## src/rtl/tinycpu_outport_if.sv

```systemverilog
// Bus between the tinycpu OUT port, the output FIFO and the host consumer.
// The master side drives the CPU write strobe and host ready; the FIFO is the slave.
interface tinycpu_outport_if #(
   parameter int WIDTH = 16,
   parameter int AW    = 3
);
   logic [WIDTH-1:0] out_data;
   logic             out_we;
   logic             stall;
   logic [WIDTH-1:0] host_data;
   logic             host_valid;
   logic             host_ready;
   logic [AW:0]      level;
   logic             ovf;
   logic [7:0]       drop_cnt;
   logic             clr_ovf;

   modport master (
      output out_data, out_we, host_ready, clr_ovf,
      input  stall, host_data, host_valid, level, ovf, drop_cnt
   );

   modport slave (
      input  out_data, out_we, host_ready, clr_ovf,
      output stall, host_data, host_valid, level, ovf, drop_cnt
   );
endinterface

```

## src/rtl/tinycpu_outport.sv

```systemverilog
// Show-ahead FIFO capturing tinycpu OUT writes and draining them to a host over valid/ready.
// Stalls the CPU when full and counts writes lost while full (sticky flag + saturating counter).
module tinycpu_outport #(
   parameter int WIDTH = 16,
   parameter int DEPTH = 8,
   parameter int AW    = 3
) (
   input  logic                clk,
   input  logic                reset,
   tinycpu_outport_if.slave    bus
);

   localparam logic [AW:0] LVL_FULL = (AW+1)'(DEPTH);

   logic [WIDTH-1:0] r_mem [DEPTH];
   logic [AW-1:0]    r_wr_ptr;
   logic [AW-1:0]    r_rd_ptr;
   logic [AW:0]      r_level;
   logic             r_ovf;
   logic [7:0]       r_drop_cnt;

   logic w_full;
   logic w_nonempty;
   logic w_pop;
   logic w_push;
   logic w_drop;

   function automatic logic [7:0] sat_inc8(input logic [7:0] v);
      return (v == 8'hFF) ? v : v + 8'd1;
   endfunction

   assign w_full     = (r_level == LVL_FULL);
   assign w_nonempty = (r_level != '0);
   assign w_pop      = w_nonempty & bus.host_ready;
   // A write while full is still accepted when the head leaves in the same cycle.
   assign w_push     = bus.out_we & (~w_full | w_pop);
   assign w_drop     = bus.out_we & w_full & ~w_pop;

   always_ff @(posedge clk) begin
      if (w_push) begin
         r_mem[r_wr_ptr] <= bus.out_data;
      end
   end

   always_ff @(posedge clk or negedge reset) begin
      if (!reset) begin
         r_wr_ptr <= '0;
         r_rd_ptr <= '0;
         r_level  <= '0;
      end else begin
         if (w_push) begin
            r_wr_ptr <= r_wr_ptr + AW'(1);
         end
         if (w_pop) begin
            r_rd_ptr <= r_rd_ptr + AW'(1);
         end
         case ({w_push, w_pop})
            2'b10:   r_level <= r_level + (AW+1)'(1);
            2'b01:   r_level <= r_level - (AW+1)'(1);
            default: r_level <= r_level;
         endcase
      end
   end

   // A drop in the same cycle as a clear wins, restarting the count at one.
   always_ff @(posedge clk or negedge reset) begin
      if (!reset) begin
         r_ovf      <= 1'b0;
         r_drop_cnt <= '0;
      end else if (w_drop) begin
         r_ovf      <= 1'b1;
         r_drop_cnt <= bus.clr_ovf ? 8'd1 : sat_inc8(r_drop_cnt);
      end else if (bus.clr_ovf) begin
         r_ovf      <= 1'b0;
         r_drop_cnt <= '0;
      end
   end

   assign bus.stall      = w_full;
   assign bus.host_valid = w_nonempty;
   assign bus.host_data  = w_nonempty ? r_mem[r_rd_ptr] : '0;
   assign bus.level      = r_level;
   assign bus.ovf        = r_ovf;
   assign bus.drop_cnt   = r_drop_cnt;

endmodule

```

## src/flat_wrapper.sv

```systemverilog
// flat-port wrapper written by rule: the top's interface ports become plain ports
module tinycpu_outport_flat 
#(
   parameter int WIDTH = 16,
   parameter int DEPTH = 8,
   parameter int AW    = 3
)
  (clk, reset, bus_out_data, bus_out_we, bus_host_ready, bus_clr_ovf, bus_stall, bus_host_data, bus_host_valid, bus_level, bus_ovf, bus_drop_cnt);
  tinycpu_outport_if #(.WIDTH(WIDTH), .AW(AW)) bus_i ();
  input  logic clk;
  input  logic reset;
  input wire logic [$bits(bus_i.out_data)-1:0] bus_out_data;
  input wire logic [$bits(bus_i.out_we)-1:0] bus_out_we;
  input wire logic [$bits(bus_i.host_ready)-1:0] bus_host_ready;
  input wire logic [$bits(bus_i.clr_ovf)-1:0] bus_clr_ovf;
  output wire logic [$bits(bus_i.stall)-1:0] bus_stall;
  output wire logic [$bits(bus_i.host_data)-1:0] bus_host_data;
  output wire logic [$bits(bus_i.host_valid)-1:0] bus_host_valid;
  output wire logic [$bits(bus_i.level)-1:0] bus_level;
  output wire logic [$bits(bus_i.ovf)-1:0] bus_ovf;
  output wire logic [$bits(bus_i.drop_cnt)-1:0] bus_drop_cnt;
  assign bus_i.out_data = bus_out_data;
  assign bus_i.out_we = bus_out_we;
  assign bus_i.host_ready = bus_host_ready;
  assign bus_i.clr_ovf = bus_clr_ovf;
  assign bus_stall = bus_i.stall;
  assign bus_host_data = bus_i.host_data;
  assign bus_host_valid = bus_i.host_valid;
  assign bus_level = bus_i.level;
  assign bus_ovf = bus_i.ovf;
  assign bus_drop_cnt = bus_i.drop_cnt;
  tinycpu_outport #(.WIDTH(WIDTH), .DEPTH(DEPTH), .AW(AW)) u_core (.clk(clk), .reset(reset), .bus(bus_i));
endmodule
```

## config.mk

```make
export PLATFORM = ihp-sg13g2
export DESIGN_NAME = tinycpu_outport_flat
export DESIGN_NICKNAME = d
export VERILOG_FILES = /design/src/rtl/tinycpu_outport_if.sv /design/src/rtl/tinycpu_outport.sv /design/src/flat_wrapper.sv
export SDC_FILE = /design/constraint.sdc
export NUM_CORES = 1
export LEC_CHECK = 0
export ABC_AREA = 0
export ABC_CLOCK_PERIOD_IN_PS = 1600
export BUFFER_PORTS_ARGS = -buffer_cell sg13g2_buf_2
export CAP_MARGIN = 20
export CELL_PAD_IN_SITES_DETAIL_PLACEMENT = 0
export CELL_PAD_IN_SITES_GLOBAL_PLACEMENT = 1
export CORE_MARGIN = 20
export CORE_UTILIZATION = 52
export DETAILED_ROUTE_END_ITERATION = 6
export GPL_TIMING_DRIVEN = 0
export PLACE_DENSITY = 0.8
export RECOVER_POWER = 25
export SYNTH_ARGS = -nofsm -noshare
export SYNTH_HDL_FRONTEND = slang
export SYNTH_SLANG_ARGS = --single-unit
```

## constraint.sdc

```tcl
create_clock -name clk -period 1.6 [get_ports clk]
set_input_delay 0.08 -clock clk [delete_from_list [all_inputs] [get_ports clk]]
set_output_delay 0.08 -clock clk [all_outputs]
set_load 0.02 [all_outputs]
```

## ihp-sg13g2_excerpts/config.mk

```make
# From ihp-sg13g2/config.mk (excerpt)
# A value set with ?= is a default, which the design's own settings replace.
export DONT_USE_CELLS += \
sg13g2_lgcp_1 \
sg13g2_sighold \
sg13g2_slgcp_1 \
sg13g2_dfrbp_2
export CORE_MARGIN ?= 17.5
export PLACE_DENSITY ?= 0.65
export MIN_ROUTING_LAYER    ?= Metal2
export MAX_ROUTING_LAYER    ?= Metal5
```

## ihp-sg13g2_excerpts/tech.lef

```lef
# From ihp-sg13g2/lef/sg13g2_tech.lef (excerpt)
LAYER Metal2
  TYPE ROUTING ;
  DIRECTION VERTICAL ;
  PITCH 0.48 ;
  WIDTH 0.20 ;
END Metal2
LAYER Metal3
  TYPE ROUTING ;
  DIRECTION HORIZONTAL ;
  PITCH 0.42 ;
  WIDTH 0.20 ;
END Metal3
LAYER Metal4
  TYPE ROUTING ;
  DIRECTION VERTICAL ;
  PITCH 0.48 ;
  WIDTH 0.20 ;
END Metal4
LAYER Metal5
  TYPE ROUTING ;
  DIRECTION HORIZONTAL ;
  PITCH 0.42 ;
  WIDTH 0.20 ;
END Metal5
# From ihp-sg13g2/lef/sg13g2_stdcell.lef (excerpt)
SITE CoreSite
  CLASS CORE ;
  SIZE 0.48 BY 3.78 ;
END CoreSite
```

## ihp-sg13g2_excerpts/setRC.tcl

```tcl
# From ihp-sg13g2/setRC.tcl (excerpt)
# Resistance in kohm and capacitance in pF, per um of wire. Final timing uses extracted values instead.
set_layer_rc -layer Metal2 -resistance 2.53519E-03 -capacitance 1.69121E-04
set_layer_rc -layer Metal3 -resistance 1.54329E-03 -capacitance 1.82832E-04
set_layer_rc -layer Metal4 -resistance 6.31424E-04 -capacitance 1.66454E-04
set_layer_rc -layer Metal5 -resistance 6.84051E-04 -capacitance 8.57431E-05
set_wire_rc -signal -resistance 2.07259E-03 -capacitance 1.73072E-04
set_wire_rc -clock -resistance 2.48603E-03 -capacitance 1.44812E-04
```

## ihp-sg13g2_excerpts/cells.lib

```liberty
/* Parts of the Liberty data used for synthesis and timing (excerpt, values as in the source).
   Cells: for some kinds of gate, the type with the most total area after synthesis of the first
   run. It also covers part of the worst setup path after synthesis of the first run. Delay tables
   are given for some arcs of that path. Where several tables fit an arc's edges, the slowest sets
   its delay; tables that set no delay on this path are left out. Further tables are examples, with
   their first few index points only. Other cells, attributes and tables are omitted. */
/* ihp-sg13g2/lib/sg13g2_stdcell_typ_1p20V_25C.lib */
library (sg13g2_stdcell_typ_1p20V_25C) {
  delay_model : table_lookup;
  capacitive_load_unit (1,pf);
  leakage_power_unit : "1pW";
  time_unit : "1ns";
  voltage_unit : "1V";
  input_threshold_pct_fall : 50;
  input_threshold_pct_rise : 50;
  nom_temperature : 25;
  nom_voltage : 1.2;
  output_threshold_pct_fall : 50;
  output_threshold_pct_rise : 50;
  slew_lower_threshold_pct_fall : 20;
  slew_lower_threshold_pct_rise : 20;
  slew_upper_threshold_pct_fall : 80;
  slew_upper_threshold_pct_rise : 80;
  operating_conditions (sg13g2_stdcell_typ_1p20V_25C) {
    process : 1;
    temperature : 25;
    voltage : 1.2;
  }
  power_lut_template (POWER_7x7ds1) {
    variable_1 : input_transition_time;
    variable_2 : total_output_net_capacitance;
  }
  lu_table_template (TIMING_DELAY_7x7ds1) {
    variable_1 : input_net_transition;
    variable_2 : total_output_net_capacitance;
  }
  power_lut_template (passive_POWER_7x1ds1) {
    variable_1 : input_transition_time;
  }
  cell (sg13g2_a22oi_1) {
    area : 10.8486;
    cell_leakage_power : 138.865;
    pin (Y) {
      direction : "output";
      function : "!((A1*A2)+(B1*B2))";
      max_capacitance : 0.3;
    }
    pin (A1) {
      direction : "input";
      capacitance : 0.00310361;
    }
    pin (A2) {
      direction : "input";
      capacitance : 0.00309569;
    }
    pin (B1) {
      direction : "input";
      capacitance : 0.00303787;
    }
    pin (B2) {
      direction : "input";
      capacitance : 0.00301539;
    }
  }
  cell (sg13g2_buf_8) {
    area : 23.5872;
    cell_leakage_power : 692.69;
    pin (X) {
      direction : "output";
      function : "A";
      max_capacitance : 2.4;
      timing () {
        related_pin : "A";
        timing_sense : positive_unate;
        timing_type : combinational;
        cell_rise (TIMING_DELAY_7x7ds1) {
          index_1 ("0.0186, 0.0966, 0.174, 0.3294, 0.6408, 1.263, 2.5074");
          index_2 ("0.001, 0.1872, 0.312, 0.5184, 0.864, 1.44, 2.4");
          values ( \
            "0.0558704, 0.128711, 0.172578, 0.244419, 0.365035, 0.565099, 0.898737", \
            "0.0936785, 0.167695, 0.211413, 0.283443, 0.403843, 0.604508, 0.938082", \
            "0.118276, 0.194256, 0.23788, 0.309986, 0.430223, 0.630608, 0.964049", \
            "0.153844, 0.234287, 0.277558, 0.348997, 0.468887, 0.668695, 1.00243", \
            "0.202884, 0.292883, 0.335451, 0.406911, 0.526009, 0.725633, 1.05896", \
            "0.269509, 0.377137, 0.419155, 0.489546, 0.608051, 0.806617, 1.13888", \
            "0.359444, 0.487487, 0.536873, 0.606497, 0.725066, 0.923544, 1.25452" \
          );
        }
      }
    }
    pin (A) {
      direction : "input";
      capacitance : 0.00856578;
    }
  }
  cell (sg13g2_dfrbpq_1) {
    area : 48.9888;
    cell_leakage_power : 510.516;
    pin (Q) {
      direction : "output";
      function : "IQ";
      max_capacitance : 0.3;
    }
    pin (CLK) {
      direction : "input";
      capacitance : 0.00276968;
      internal_power () {
        rise_power (passive_POWER_7x1ds1) {
          index_1 ("0.0186, 0.0966");
          values ( \
            "0.0110468, 0.0106605" \
          );
        }
      }
    }
    pin (D) {
      direction : "input";
      capacitance : 0.00141962;
    }
    pin (RESET_B) {
      direction : "input";
      capacitance : 0.00508666;
    }
    ff (IQ,IQN) {
      clear : "RESET_B'";
      clocked_on : "CLK";
      next_state : "D";
    }
  }
  cell (sg13g2_inv_1) {
    area : 5.4432;
    cell_leakage_power : 63.0032;
    pin (Y) {
      direction : "output";
      function : "!(A)";
      max_capacitance : 0.3;
    }
    pin (A) {
      direction : "input";
      capacitance : 0.00286745;
    }
  }
  cell (sg13g2_mux2_1) {
    area : 18.144;
    cell_leakage_power : 246.339;
    pin (X) {
      direction : "output";
      function : "(!S*A0)+(S*A1)";
      max_capacitance : 0.3;
      timing () {
        related_pin : "S";
        timing_sense : negative_unate;
        timing_type : combinational;
        when : "(A0 * !A1)";
        cell_fall (TIMING_DELAY_7x7ds1) {
          index_1 ("0.0186, 0.0966, 0.174, 0.3294, 0.6408, 1.263, 2.5074");
          index_2 ("0.001, 0.0234, 0.039, 0.0648, 0.108, 0.18, 0.3");
          values ( \
            "0.138607, 0.204684, 0.240811, 0.299048, 0.395457, 0.555442, 0.821987", \
            "0.171992, 0.237997, 0.274246, 0.332492, 0.428918, 0.58914, 0.855724", \
            "0.193266, 0.259153, 0.295551, 0.353757, 0.450214, 0.610351, 0.876965", \
            "0.223782, 0.289763, 0.326061, 0.384371, 0.480781, 0.640974, 0.90745", \
            "0.268417, 0.334422, 0.370815, 0.429111, 0.525507, 0.685743, 0.952196", \
            "0.330238, 0.396961, 0.433315, 0.491585, 0.588106, 0.748273, 1.01484", \
            "0.412935, 0.481315, 0.517845, 0.576458, 0.672935, 0.833431, 1.0999" \
          );
        }
      }
      internal_power () {
        related_pin : "S";
        rise_power (POWER_7x7ds1) {
          index_1 ("0.0186, 0.0966");
          index_2 ("0.001, 0.0234");
          values ( \
            "0.00907677, 0.00945737", \
            "0.00898543, 0.00934673" \
          );
        }
      }
    }
    pin (A0) {
      direction : "input";
      capacitance : 0.00278055;
    }
    pin (A1) {
      direction : "input";
      capacitance : 0.00288461;
    }
    pin (S) {
      direction : "input";
      capacitance : 0.00505031;
    }
  }
}
```

# After elaboration in Yosys (flattened, before gate mapping)

Memory sizes are Yosys's and may differ from the RTL's.
Cells that the tools add are included.

Register bits: 19
Bits in latches: 0
RAM bits: 128
Memory bits (read-only): 0
Input bits: 21
Output and inout port bits: 31
Logic and storage cells: 37
Memories: 1

Memories:

| memory       | words | width | rd ports | clocked after memory_dff | write ports | line                  | RTL |
|---|---|---|---|---|---|---|---|
| u_core.r_mem | 8     | 16    | 1        | 0                        | 1           | tinycpu_outport.sv:15 | `logic [WIDTH-1:0] r_mem [DEPTH];` |

Add/subtract/negate cells: 5
Multiply operators: 0
Divide/modulo/power cells: 0
$lt $le $gt $ge: 0
Equal/unequal tests: 5
Shifts and indexed selects: 0
Muxes and demuxes: 10
Bitwise gates (word level): 7
Reductions and logical operators: 4

Operators by type and width:

| kind                | number |
|---|---|
| $mux 8              | 4 |
| $mux 16             | 1 |
| $add 8x1->8 const B | 1 |
| $eq 8x8->1 const B  | 1 |
| $pmux 4 s2          | 1 |
| $add 3x1->3 const B | 2 |
| $add 4x1->4 const B | 1 |
| $and 1x1->1         | 4 |
| $eq 4x4->1 const B  | 1 |
| $mux 1              | 4 |
| $reduce_bool 2->1   | 2 |
| $reduce_bool 4->1   | 1 |
| $sub 4x1->4 const B | 1 |
| $eq 2x1->1 const B  | 1 |
| $eq 2x2->1 const B  | 1 |
| $ne 2x2->1 const B  | 1 |
| $not 1->1           | 2 |
| $reduce_and 2->1    | 1 |
| $or 1x1->1          | 1 |

# Longest topological paths before layout

Gate-level depths: netlist of the first run.

Depth in word-level cells: 6
Gate-level depth with buffers: 9
Mapped depth without buffers: 4

# Worst setup path after synthesis of the first run

No wires, ideal clock.

Path type: register -> register
Start point: reg u_core.r_level[2] (netlist: u_core.bus.level[2])
End point: mem u_core.r_mem[6][10]
Setup time: 0.122 ns
Arrival: 1.144 ns
Required time: 1.478 ns
Path slack: 0.334 ns
Stages on the path, launching flop included: 10
Buffers on the path: 5
Clock period less this slack: 1.266 ns
Cells stage by stage: dfrbpq_1 buf_8 or2_1 buf_8 nor3_2 buf_8 or3_2 buf_8 buf_16 mux2_1

Word-level cells in the longest chain between the ends: 6
Elaborated cells between the ends (all ways): 8
Those cells by class: 1 x eq/ne; 2 x mux; 4 x bitwise; 1 x reduce/logical

RTL lines:

| element                                         | line                                         | RTL |
|---|---|---|
| start: declaration                              | tinycpu_outport.sv:18                        | `logic [AW:0] r_level;` |
| start signal: assignment                        | tinycpu_outport.sv:58                        | `2'b10: r_level <= r_level + (AW+1)'(1);` |
| start signal: assignment                        | tinycpu_outport.sv:59                        | `2'b01: r_level <= r_level - (AW+1)'(1);` |
| start signal: assignment                        | tinycpu_outport.sv:60                        | `default: r_level <= r_level;` |
| $reduce_bool 4->1 or $eq 4x4->1 (tied branches) | tinycpu_outport.sv:33, tinycpu_outport.sv:32 |  |
| $and 1x1->1 or $not 1->1 (tied branches)        | tinycpu_outport.sv:34, tinycpu_outport.sv:36 |  |
| $or 1x1->1 *                                    | tinycpu_outport.sv:36                        | `assign w_push = bus.out_we & (~w_full \| w_pop);` |
| $and 1x1->1 *                                   | tinycpu_outport.sv:36                        |  |
| $mux 1 *                                        | tinycpu_outport.sv:40                        | `if (w_push) begin` |
| $mux 1 (not written as such) *                  | tinycpu_outport.sv:41                        | `r_mem[r_wr_ptr] <= bus.out_data;` |
| end: declaration                                | tinycpu_outport.sv:15                        |  |

Mark *: on every way between the ends. The rest lies on a longest branch, timed or not.

# Worst setup path after layout of the first run

Start point: reg u_core.r_level[0] (netlist: u_core.bus.level[0])
End point: out bus_host_data[5]

Word-level cells in the longest chain between the ends: 2

RTL lines:

| element           | line                  | RTL |
|---|---|---|
| $reduce_bool 4->1 | tinycpu_outport.sv:33 | `assign w_nonempty = (r_level != '0);` |
| $mux 16           | tinycpu_outport.sv:81 | `assign bus.host_data = w_nonempty ? r_mem[r_rd_ptr] : '0;` |
| end: declaration  | flat_wrapper.sv:17    | `output wire logic [$bits(bus_i.host_data)-1:0] bus_host_data;` |

Every way passes these cells.

# Cells and area after synthesis of the first run, for the excerpt's cell types

Cells by type:

| library cell                  | number | total area (um2) |
|---|---|---|
| dfrbpq_1                      | 147    | 7,201.4 |
| mux2_1                        | 124    | 2,249.9 |
| buf_8                         | 17     | 401.0 |
| a22oi_1                       | 17     | 184.4 |
| inv_1                         | 21     | 114.3 |
| types not in the excerpt (29) | 172    | 2,930.3 |
| total                         | 498    | 13,081.2 |

# Worst setup path after synthesis of the first run, arc by arc

No wires, ideal clock.

Path type: register -> register
Launch clock arrival: 0.0000 ns

Arc by arc:

| library cell | pins     | edge in and out | slew at the input (ns) | fanout | output load (pF) | arc delay (ns) | arrival at the output (ns) |
|---|---|---|---|---|---|---|---|
| dfrbpq_1     | CLK -> Q | rise -> fall    | 0.0000                 | 2      | 0.0284           | 0.2112         | 0.2112 |
| buf_8        | A -> X   | fall -> fall    | 0.0936                 | 6      | 0.0205           | 0.1058         | 0.3170 |
| or2_1        | A -> X   | fall -> fall    | 0.0258                 | 1      | 0.0084           | 0.1169         | 0.4339 |
| buf_8        | A -> X   | fall -> fall    | 0.0437                 | 7      | 0.0301           | 0.0853         | 0.5192 |
| nor3_2       | B -> Y   | fall -> rise    | 0.0276                 | 2      | 0.0113           | 0.1135         | 0.6327 |
| buf_8        | A -> X   | rise -> rise    | 0.1151                 | 10     | 0.0424           | 0.1161         | 0.7488 |
| or3_2        | B -> X   | rise -> rise    | 0.0384                 | 1      | 0.0087           | 0.0947         | 0.8435 |
| buf_8        | A -> X   | rise -> rise    | 0.0341                 | 7      | 0.0479           | 0.0818         | 0.9253 |
| buf_16       | A -> X   | rise -> rise    | 0.0376                 | 10     | 0.0510           | 0.0751         | 1.0004 |
| mux2_1       | S -> X   | rise -> fall    | 0.0274                 | 1      | 0.0014           | 0.1436         | 1.1440 |

Arrival: 1.1440 ns
Required time: 1.4779 ns
Path slack: 0.3339 ns

==> run metrics, run 1 <==
wire length of the first global-routing pass 35400 um; Clock Root Buffer sg13g2_buf_8; Synth Flop Type sg13g2_dfrbpq_1; average vias per placed instance 5.72; post-route cell area 0.0167 mm^2; Critical-path top delay cell sg13g2_nor4_2; diodes inserted 0; reg2reg path depth 11; count of clock tree sinks 147; Yosys Warn Count 1; number of iterations in the first detailed-routing pass 4; area enclosed by the die boundary 0.0394 mm^2; initial antenna violation count 0; largest net degree at the start of global routing 17; Detail Route Antenna Nets 0; count of final max-slew check failures 0; clock tree from TritonCTS built; clock latency at the later pin of the worst-skew pair 370 ps; CP required 1520 ps; setup violators final 0; number of instances in the synthesized netlist 498; routability congestion estimate from global placement 0.507; leftover overflow at the end of global routing 0; status complete, but fails checks; net switching power 0.00396 W; largest fanout on the critical path 8; Static Leakage 641 nW; final critical-path required period 1520 ps; internal power of the cells 0.0136 W; H-Tree Level Count 5; sw frac 0.226; utilization of the core after routing 0.682; die extent in y 199 um; worst path buffer plus inverter count 6; cell count of the worst hold path 2; Gate power share 0.301; number of synthesized register bits 147; vias in the first global route 4902; io pins 52; layout-stage area growth over the synthesis result 27.9%; DIE WIDTH 199 um; CP Capture Type output pin; cts bufs inserted 49; post-route insts no fill 771; standard-cell row count 41; final clock skew 5.76 ps; setup repair after global routing missed its margin true; worst slew slack as a fraction of its limit 0.885; mean post-synth cell area 26.3 um^2; effective utilization at floorplan 0.533; peak supply drop 8.64 mV; hold-critical path endpoint u_core.r_mem[5][9]; total wire length after detailed routing 23400 um; share of cells above drive strength 1 0.197; I/O Buffers 33; Worst path top cell family by delay buffers and inverters; post-detailed-placement cell area 0.0145 mm^2; FF-to-FF End u_core.r_mem[5][6]; crit path kind reg2out; sequential fraction of the synthesis area 0.551; ratio of final minimum period to clock period 0.951; detailed-route via count 4407; hold crit path type in2reg; slew of the pin with the lowest slew margin 288 ps; final hold violation count 0; nets@finish 781; post-CTS clock slew at the launch and capture registers of the worst setup and hold paths 30 ps; Power, Total 0.0175 W; fraction of power consumed by sequential logic 0.453; maximum achievable frequency 0.657 GHz; Initial DRC Count 152; overall fraction of global-route tracks in use 0.0811; Clock Tree Buf Depth 3; max-fanout violation count 1; synthesized cell area 0.0131 mm^2; average routed wire per standard cell 30.4 um; Max-Cap Viols 0; violations in the final reports fanout limit; number of distinct standard cells referenced by the synthesized netlist 34; Clock power frac 0.246; pwr dens 1050 mW/mm^2; HP Start bus_out_data[9]; most numerous cell on the critical path sg13g2_buf_8; placed wire-length estimate 16200 um; Arr. time, crit path 1440 ps; critical path startpoint category register; final routed DRC violation total 0; tapcells inserted 0; CP cell instances buf_8, nor4_2, buf_2, nor2_2, buf_8, buf_16, a22oi_1, inv_2, buf_8; total instance count after detailed placement 681; Reg2Reg Setup Slack 80 ps; core area 0.0245 mm^2; delay of the slowest cell on the worst path 210 ps; Worst R2R Start u_core.bus.level[0]
through the flow:
stage / hold slack [ps] / TNS [ps] / setup slack (ps)
global route: 8.22 / -514 / -73.1
finish: 12.4 / 0 / 78.0
floorplan: 177 / 0 / 334
global placement: 289 / 0 / 192
detailed placement: 264 / -11020 / -311
CTS: 2.13 / -15.2 / -14.0
power by group through the flow:
stage	Combinational [W]	Sequential [W]	Clock, W
6_report	0.00528	0.00793	0.00431
3_5_place_dp	0.00480	0.00795	0
5_1_grt	0.00567	0.00806	0.00453
2_1_floorplan	0.00366	0.00774	0
4_1_cts	0.00504	0.00791	0.00434
3_3_place_gp	0.00463	0.00786	0
sequential cells by signal (all words and copies together), names as in the netlist:
| register | flops |
|---|---|
| u_core.r_wr_ptr | 3 |
| u_core.bus.level | 4 |
| u_core.r_mem | 128 |
| u_core.bus.drop_cnt | 8 |
| u_core.bus.ovf | 1 |
| u_core.r_rd_ptr | 3 |
metal layers:
metal   global-route usage  routed length, um  up-vias  share of wire
Metal5                   0                  7        -        0.00030
Metal4            0.000340                270        2          0.012
Metal3               0.133              10600       48           0.45
Metal2               0.198              12500     2005           0.53
Metal1                   -                  -     2352              -
cell families (layout without fill, tap and decap cells):
kind of cell / Yosys count / in the layout / share of synthesized area
XOR/XNOR: 5 / 5 / 0.00555
AND/OR/NAND/NOR: 74 / 74 / 0.0614
flip-flops: 147 / 147 / 0.551
buffers and inverters: 77 / 223 / 0.0827
AO/OA/AOI/OAI: 32 / 32 / 0.0249
multiplexers: 162 / 162 / 0.274
other: 1 / 128 / 0.000555
synthesized netlist by cell type, types with 6 or more instances:
| cell type | count | area [um^2] |
|---|---|---|
| sg13g2_mux2_2 | 6 | 120 |
| sg13g2_mux4_1 | 32 | 1220 |
| sg13g2_nor2_1 | 8 | 58.1 |
| sg13g2_a21oi_1 | 6 | 54.4 |
| sg13g2_nor2b_1 | 7 | 63.5 |
| sg13g2_dfrbpq_1 | 147 | 7200 |
| sg13g2_mux2_1 | 124 | 2250 |
| sg13g2_buf_8 | 17 | 401 |
| sg13g2_nor3_1 | 7 | 63.5 |
| sg13g2_nand2_1 | 7 | 50.8 |
| sg13g2_inv_1 | 21 | 114 |
| sg13g2_o21ai_1 | 8 | 72.6 |
| sg13g2_buf_1 | 23 | 167 |
| sg13g2_buf_16 | 7 | 318 |
| sg13g2_a22oi_1 | 17 | 184 |
| sg13g2_nand3_1 | 7 | 63.5 |
| sg13g2_nand2b_1 | 8 | 72.6 |
| sg13g2_buf_2 | 9 | 81.6 |
worst max-delay path by stage:
stage                        start                  end  slack, ps  cells past startpoint
3_5_place_dp   u_core.bus.level[0]   u_core.r_mem[2][2]       -310                     11
4_1_cts        u_core.bus.level[1]     bus_host_data[5]        -10                      9
6_report       u_core.bus.level[0]     bus_host_data[5]         80                      9
5_1_grt        u_core.bus.level[0]     bus_host_data[7]        -70                      9
3_3_place_gp   u_core.bus.level[0]     bus_host_data[5]        190                      7
2_1_floorplan  u_core.bus.level[2]  u_core.r_mem[6][10]        330                      9
repair_timing:
item | CTS | global route
pin swaps | 3 | 5
setup buffers | 4 | 9
resized for setup | 41 | 25
hold endpoints to repair | 69 | 0
cloned | 0 | 0
hold buffers | 17 | 0
setup endpoints to repair | 77 | 51
layout by cell type, fill, tap and decap left out, drive strengths merged, types with 5 or more instances in the layout:
master | netlist | layout
a21oi | 6 | 6
a22oi | 17 | 17
buf | 56 | 172
dfrbpq | 147 | 147
dlygate4sd3 | 0 | 17
inv | 21 | 34
mux2 | 130 | 130
mux4 | 32 | 32
nand2 | 7 | 7
nand2b | 10 | 10
nand3 | 7 | 7
nor2 | 9 | 9
nor2b | 7 | 7
nor3 | 11 | 11
nor4 | 5 | 5
o21ai | 8 | 8
tiehi | 1 | 128
cell type report:
type | count | area (um^2)
plain buffers | 54 | 1030
clock buffers | 49 | 1500
clock inverters | 13 | 70.8
fillers | 1075 | 7820
inverters | 21 | 118
multi-input cells | 273 | 4800
flip-flops and latches | 147 | 7210
tie cells | 128 | 929
repair buffers | 86 | 1080
worst register-to-register path: stages, from the launching register on:
cell             delay, ps
sg13g2_dfrbpq_2        190
sg13g2_buf_8            80
sg13g2_or2_1           110
sg13g2_buf_8            90
sg13g2_nor3_2          130
sg13g2_buf_8           110
sg13g2_buf_4           110
sg13g2_nor3_2           60
sg13g2_buf_8           100
sg13g2_buf_16           80
sg13g2_buf_2           160
sg13g2_mux2_1          170
No activity file was read; power rests on OpenSTA's default activity.
==> inputs of run 2 (changes only) <==
Settings changed: BUFFER_PORTS_ARGS -buffer_cell sg13g2_buf_2 to unset, CELL_PAD_IN_SITES_DETAIL_PLACEMENT 0 to 1, CORE_UTILIZATION 52 to 54, DONT_BUFFER_PORTS set to 1.
==> run 2 against run 1 <==
  * The run still ends with fanout limit unresolved
  * Global-route usage up 0.83 points
  * Die area is 3.0% lower
  * Total power down 0.84%
  * Non-clock buffer count fell by 34
  * Combinational power shrank 4.5%
  * Critical endpoint unchanged
==> run metrics, run 2 (synthesis gave the netlist of run 1 again) <==
final routed DRC violation total 0; Max-Cap Viols 0; nets@finish 747; CP required 1520 ps; Critical-path top delay cell sg13g2_dfrbpq_2; total instance count after detailed placement 645; worst path buffer plus inverter count 5; standard-cell row count 40; setup violators final 0; worst slew slack as a fraction of its limit 0.875; crit path kind reg2out; diodes inserted 0; Power, Total 0.0174 W; layout-stage area growth over the synthesis result 25.5%; Largest Register u_core.r_mem; H-Tree Level Count 5; leftover overflow at the end of global routing 0; io pins 52; ratio of final minimum period to clock period 0.951; CP Capture Type output pin; most used cells in the layout excluding fill and tap cells 143 x sg13g2_dfrbpq_1, 128 x sg13g2_tiehi, 124 x sg13g2_mux2_1, 59 x sg13g2_buf_8, 41 x sg13g2_buf_1; number of iterations in the first detailed-routing pass 5; Static Leakage 517 nW; average routed wire per standard cell 35.3 um; delay of the slowest cell on the worst path 220 ps; pwr dens 1060 mW/mm^2; clock tree from TritonCTS built; routability congestion estimate from global placement 0.518; max-fanout violation count 1; max reg flops 128; wire length the detailed router placed on Metal2 14600 um; post-route insts no fill 737; Clock Root Buffer sg13g2_buf_8; vias in the first global route 4921; setup repair after global routing missed its margin true; area enclosed by the die boundary 0.0383 mm^2; overall fraction of global-route tracks in use 0.0895; largest fanout on the critical path 8; hold crit path type in2reg; Metal3 wire length 10900 um; die extent in y 196 um; status complete, but fails checks; wire length of the first global-routing pass 38300 um; leading cell type in the layout, fill and taps excluded sg13g2_dfrbpq_1; count of clock tree sinks 147; DIE WIDTH 196 um; Fillers 1219; Arr. time, crit path 1440 ps; final hold violation count 0; cts bufs inserted 49; peak supply drop 7.21 mV; I/O Buffers 0; total wire length after detailed routing 26000 um; final clock skew 6.22 ps; core area 0.0234 mm^2; Worst path top cell family by delay buffers and inverters; share of cells above drive strength 1 0.190; maximum achievable frequency 0.657 GHz; Metal4 routed wirelength 513 um; largest net degree at the start of global routing 20; clock latency at the later pin of the worst-skew pair 370 ps; Initial DRC Count 199; effective utilization at floorplan 0.558; Clock Tree Buf Depth 3; tapcells inserted 0; final critical-path required period 1520 ps; post-CTS clock slew at the launch and capture registers of the worst setup and hold paths 30 ps; Detail Route Antenna Nets 0; critical path startpoint category register; slew of the pin with the lowest slew margin 314 ps; count of final max-slew check failures 0; initial antenna violation count 0; placed wire-length estimate 17200 um; detailed-route via count 4471; CP cell instances buf_8, nor4_2, nor2b_1, buf_8, buf_16, buf_16, a22oi_1, inv_2; average vias per placed instance 6.07; violations in the final reports fanout limit
run 2: cell types whose count changed in the layout (fill, tap and decap cells not counted), sizes merged:
cell / previous run / this run
buf: 172 / 144
dlygate4sd3: 17 / 11
run 2: layout make-up:
| type | instances | area [um^2] | area share |
|---|---|---|---|
| Sequential cell | 147 | 7210 | 0.439 |
| Multi-Input combinational cell | 273 | 4790 | 0.292 |
| Clock buffer | 49 | 1500 | 0.0916 |
| Buffer | 55 | 1050 | 0.0637 |
| Tie cell | 128 | 929 | 0.0566 |
| Timing Repair Buffer | 51 | 728 | 0.0443 |
| Inverter | 21 | 136 | 0.00829 |
| Clock inverter | 13 | 70.8 | 0.00431 |
run 2: timing repair:
item | CTS | global route
hold buffers | 11 | 0
endpoints found under the setup margin | 83 | 64
gates resized for setup | 50 | 26
setup buffers | 4 | 13
hold endpoints to repair | 50 | 0
pin swaps | 5 | 6
run 2: worst paths after layout:
kind,start,end,slack (ps),cells past startpoint
max reg2reg,u_core.bus.level[0],u_core.r_mem[1][8],100,11
min,bus_out_data[10],u_core.r_mem[0][10],10,2
min in group asynchronous,reset,u_core.bus.ovf,390,2
max,u_core.bus.level[0],bus_host_data[5],80,8
max in group asynchronous,reset,u_core.r_rd_ptr[1],890,3
min reg2reg,u_core.r_wr_ptr[0],u_core.r_wr_ptr[0],320,1
run 2: power by group:
| group | switching, W | internal (W) |
|---|---|---|
| clock | 0.00133 | 0.00299 |
| combinational | 0.00207 | 0.00298 |
| sequential | 0.000685 | 0.00733 |
run 2: per-layer routing:
metal	GRT usage	share of wire	vias up
Metal1	-	-	2290
Metal2	0.229	0.56	2098
Metal3	0.139	0.42	83
Metal4	0.000462	0.020	0
Metal5	0	0	-
run 2: metrics by stage:
step / utilization / TNS [ps] / hold slack [ps] / setup slack [ps] / instance area (um^2)
after global routing: 0.700 / -264 / 3.98 / -68.3 / 16400
after CTS: 0.688 / -32.0 / 0.0761 / -32.0 / 16100
after floorplan: - / 0 / 177 / 334 / 14000
after detailed placement: 0.604 / -16550 / 188 / -390 / 14100
after global placement: 0.597 / 0 / 186 / 106 / 14000
final: 0.700 / 0 / 11.3 / 78.7 / 16400
run 2: worst reg2reg max path, stage delays in order (launching register included):
cell and delay [ps]:
sg13g2_dfrbpq_2 230, sg13g2_buf_8 100, sg13g2_or2_1 80, sg13g2_buf_8 90, sg13g2_nor3_2 50, sg13g2_buf_8 90, sg13g2_buf_8 80, sg13g2_nor4_2 150
sg13g2_buf_8 120, sg13g2_buf_16 70, sg13g2_buf_4 140, sg13g2_mux2_1 190
==> inputs of run 3 (changes only) <==
Settings changed: CORE_ASPECT_RATIO set to 0.75.
==> run 3 against run 2 <==
  * Sequential power about the same
  * Highest routed layer is now Metal5
  * Clock power about the same
  * Hold slack better by 6.8 ps
  * Clock skew up 1.2 ps
  * Via count about the same
  * Maximum frequency down 2.6%
  * Sequential cell count unchanged
  * Routed wire length down 0.55%
  * Clock-buffer cell count unchanged
  * Largest cell class unchanged
  * Critical endpoint is now bus_host_data[13]
  * Setup slack worse by 41 ps
  * The flow still finishes with violations (fanout limit)
==> run metrics, run 3 (synthesis gave the netlist of run 1 again) <==
status complete, but fails checks; violations in the final reports fanout limit; DIE WIDTH 220 um; standard-cell row count 34; worst setup path start u_core.bus.level[0]; tapcells inserted 0; detailed-route via count 4469; FF/Latch Area 0.00721 mm^2; core area 0.0231 mm^2; Largest Register u_core.r_mem; worst setup path end bus_host_data[13]; peak supply drop 19.7 mV; critical path startpoint category register; initial antenna violation count 0; number of iterations in the first detailed-routing pass 4; crit path kind reg2out; largest fanout on the critical path 8; hold crit path type in2reg; CP required 1520 ps; slew of the pin with the lowest slew margin 306 ps; routability congestion estimate from global placement 0.482; area used by multi-input combinational logic 0.00480 mm^2; count of final max-slew check failures 0; clock latency at the later pin of the worst-skew pair 370 ps; diodes inserted 0; average routed wire per standard cell 35.4 um; worst slew slack as a fraction of its limit 0.878; Clock Root Buffer sg13g2_buf_8; post-CTS clock slew at the launch and capture registers of the worst setup and hold paths 30 ps; Arr. time, crit path 1480 ps; setup repair after global routing missed its margin true; Fillers 1202; io pins 52; die extent in y 175 um; utilization of the core after routing 0.707; cts bufs inserted 49; delay of the slowest cell on the worst path 230 ps; leftover overflow at the end of global routing 0; maximum achievable frequency 0.640 GHz; Worst R2R Start u_core.bus.level[1]; Static Leakage 496 nW; max-fanout violation count 1; wire length of the first global-routing pass 38900 um; final clock skew 7.44 ps; I/O Buffers 0; CP Capture Type output pin; most numerous cell on the critical path sg13g2_buf_8; count of clock tree sinks 147; final routed DRC violation total 0; Reg2Reg Setup Slack 50 ps; placed wire-length estimate 17600 um; vias in the first global route 4977; layout-stage area growth over the synthesis result 24.8%; max reg flops 128; setup violators final 0; total wire length after detailed routing 25800 um; Max-Cap Viols 0; clock tree from TritonCTS built; Initial DRC Count 178; pwr dens 1060 mW/mm^2; Detail Route Antenna Nets 0; Clock Tree Buf Depth 3; FF-to-FF End u_core.r_mem[1][11]; leading cell type in the layout, fill and taps excluded sg13g2_dfrbpq_1; largest net degree at the start of global routing 20; average vias per placed instance 6.11; nets@finish 741; ratio of final minimum period to clock period 0.977; final hold violation count 0; reg2reg path depth 9; most used cells in the layout excluding fill and tap cells 144 x sg13g2_dfrbpq_1, 128 x sg13g2_tiehi, 124 x sg13g2_mux2_1, 60 x sg13g2_buf_8, 36 x sg13g2_buf_1; effective utilization at floorplan 0.567; Critical-path top delay cell sg13g2_dfrbpq_2; CP cell instances buf_8, nor4_2, buf_2, nor2_2, buf_8, buf_16, a22oi_1, inv_2; area enclosed by the die boundary 0.0384 mm^2; share of cells above drive strength 1 0.196; worst setup timing slack at the placement stage -424 ps; least setup slack across all paths after layout 37.3 ps; overall fraction of global-route tracks in use 0.0907; final critical-path required period 1560 ps; H-Tree Level Count 5
## run 3: where the power goes
group	total [W]	switching [W]	internal, W
logic	0.00500	0.00204	0.00296
clock network	0.00432	0.00133	0.00299
registers	0.00801	0.000676	0.00733
## run 3: what timing repair did
| item | in CTS | in global routing |
|---|---|---|
| pin swaps | 5 | 9 |
| setup buffers | 7 | 7 |
| hold buffers | 8 | 0 |
| gates resized for setup | 52 | 21 |
| setup endpoints to repair | 83 | 54 |
| endpoints found under the hold margin | 40 | 0 |
## run 3: final cells by class
| cell class | instances | share of cell area |
|---|---|---|
| Clock inverter | 13 | 0.00434 |
| Timing Repair Buffer | 45 | 0.0405 |
| Inverter | 21 | 0.00845 |
| Clock buffer | 49 | 0.0922 |
| Tie cell | 128 | 0.0569 |
| Multi-Input combinational cell | 273 | 0.294 |
| Sequential cell | 147 | 0.442 |
| Buffer | 55 | 0.0624 |
## run 3: how the worst min path moves through the flow
stage | startpoint | slack (ps) | depth (start not counted) | to
floorplan | reset | 180 | 0 | u_core.bus.drop_cnt[0]
global placement | reset | 190 | 0 | u_core.bus.level[2]
detailed placement | reset | 190 | 0 | u_core.bus.level[2]
CTS | bus_out_data[10] | 2 | 2 | u_core.r_mem[6][10]
global route | bus_out_data[10] | 6 | 2 | u_core.r_mem[6][10]
finish | bus_out_data[10] | 20 | 2 | u_core.r_mem[1][10]
## run 3: through the flow
step                      setup TNS [ps]  total power, W  instances  instance area (um^2)  hold WS (ps)
after CTS                              0          0.0172        722                 16100          1.68
after global routing               -1010          0.0180        731                 16300          6.26
after global placement                 0          0.0122        625                 14000           185
after detailed placement          -13710          0.0125        645                 14100           188
final                                  0          0.0173        731                 16300          18.1
after floorplan                        0          0.0114        625                 14000           177
## run 3: metal layers
layer | track usage | routed length, um | up-vias
Metal4 | 0.000459 | 261 | 2
Metal5 | 0 | 12 | -
Metal2 | 0.221 | 14000 | 2130
Metal3 | 0.149 | 11600 | 61
Metal1 | - | - | 2276
## run 3: worst max-delay path: cells and delay by family (launching register included)
kind | cells | cell delay (ps)
buf+inv | 5 | 500
simple gates | 2 | 270
flops | 1 | 230
compound gates | 1 | 110
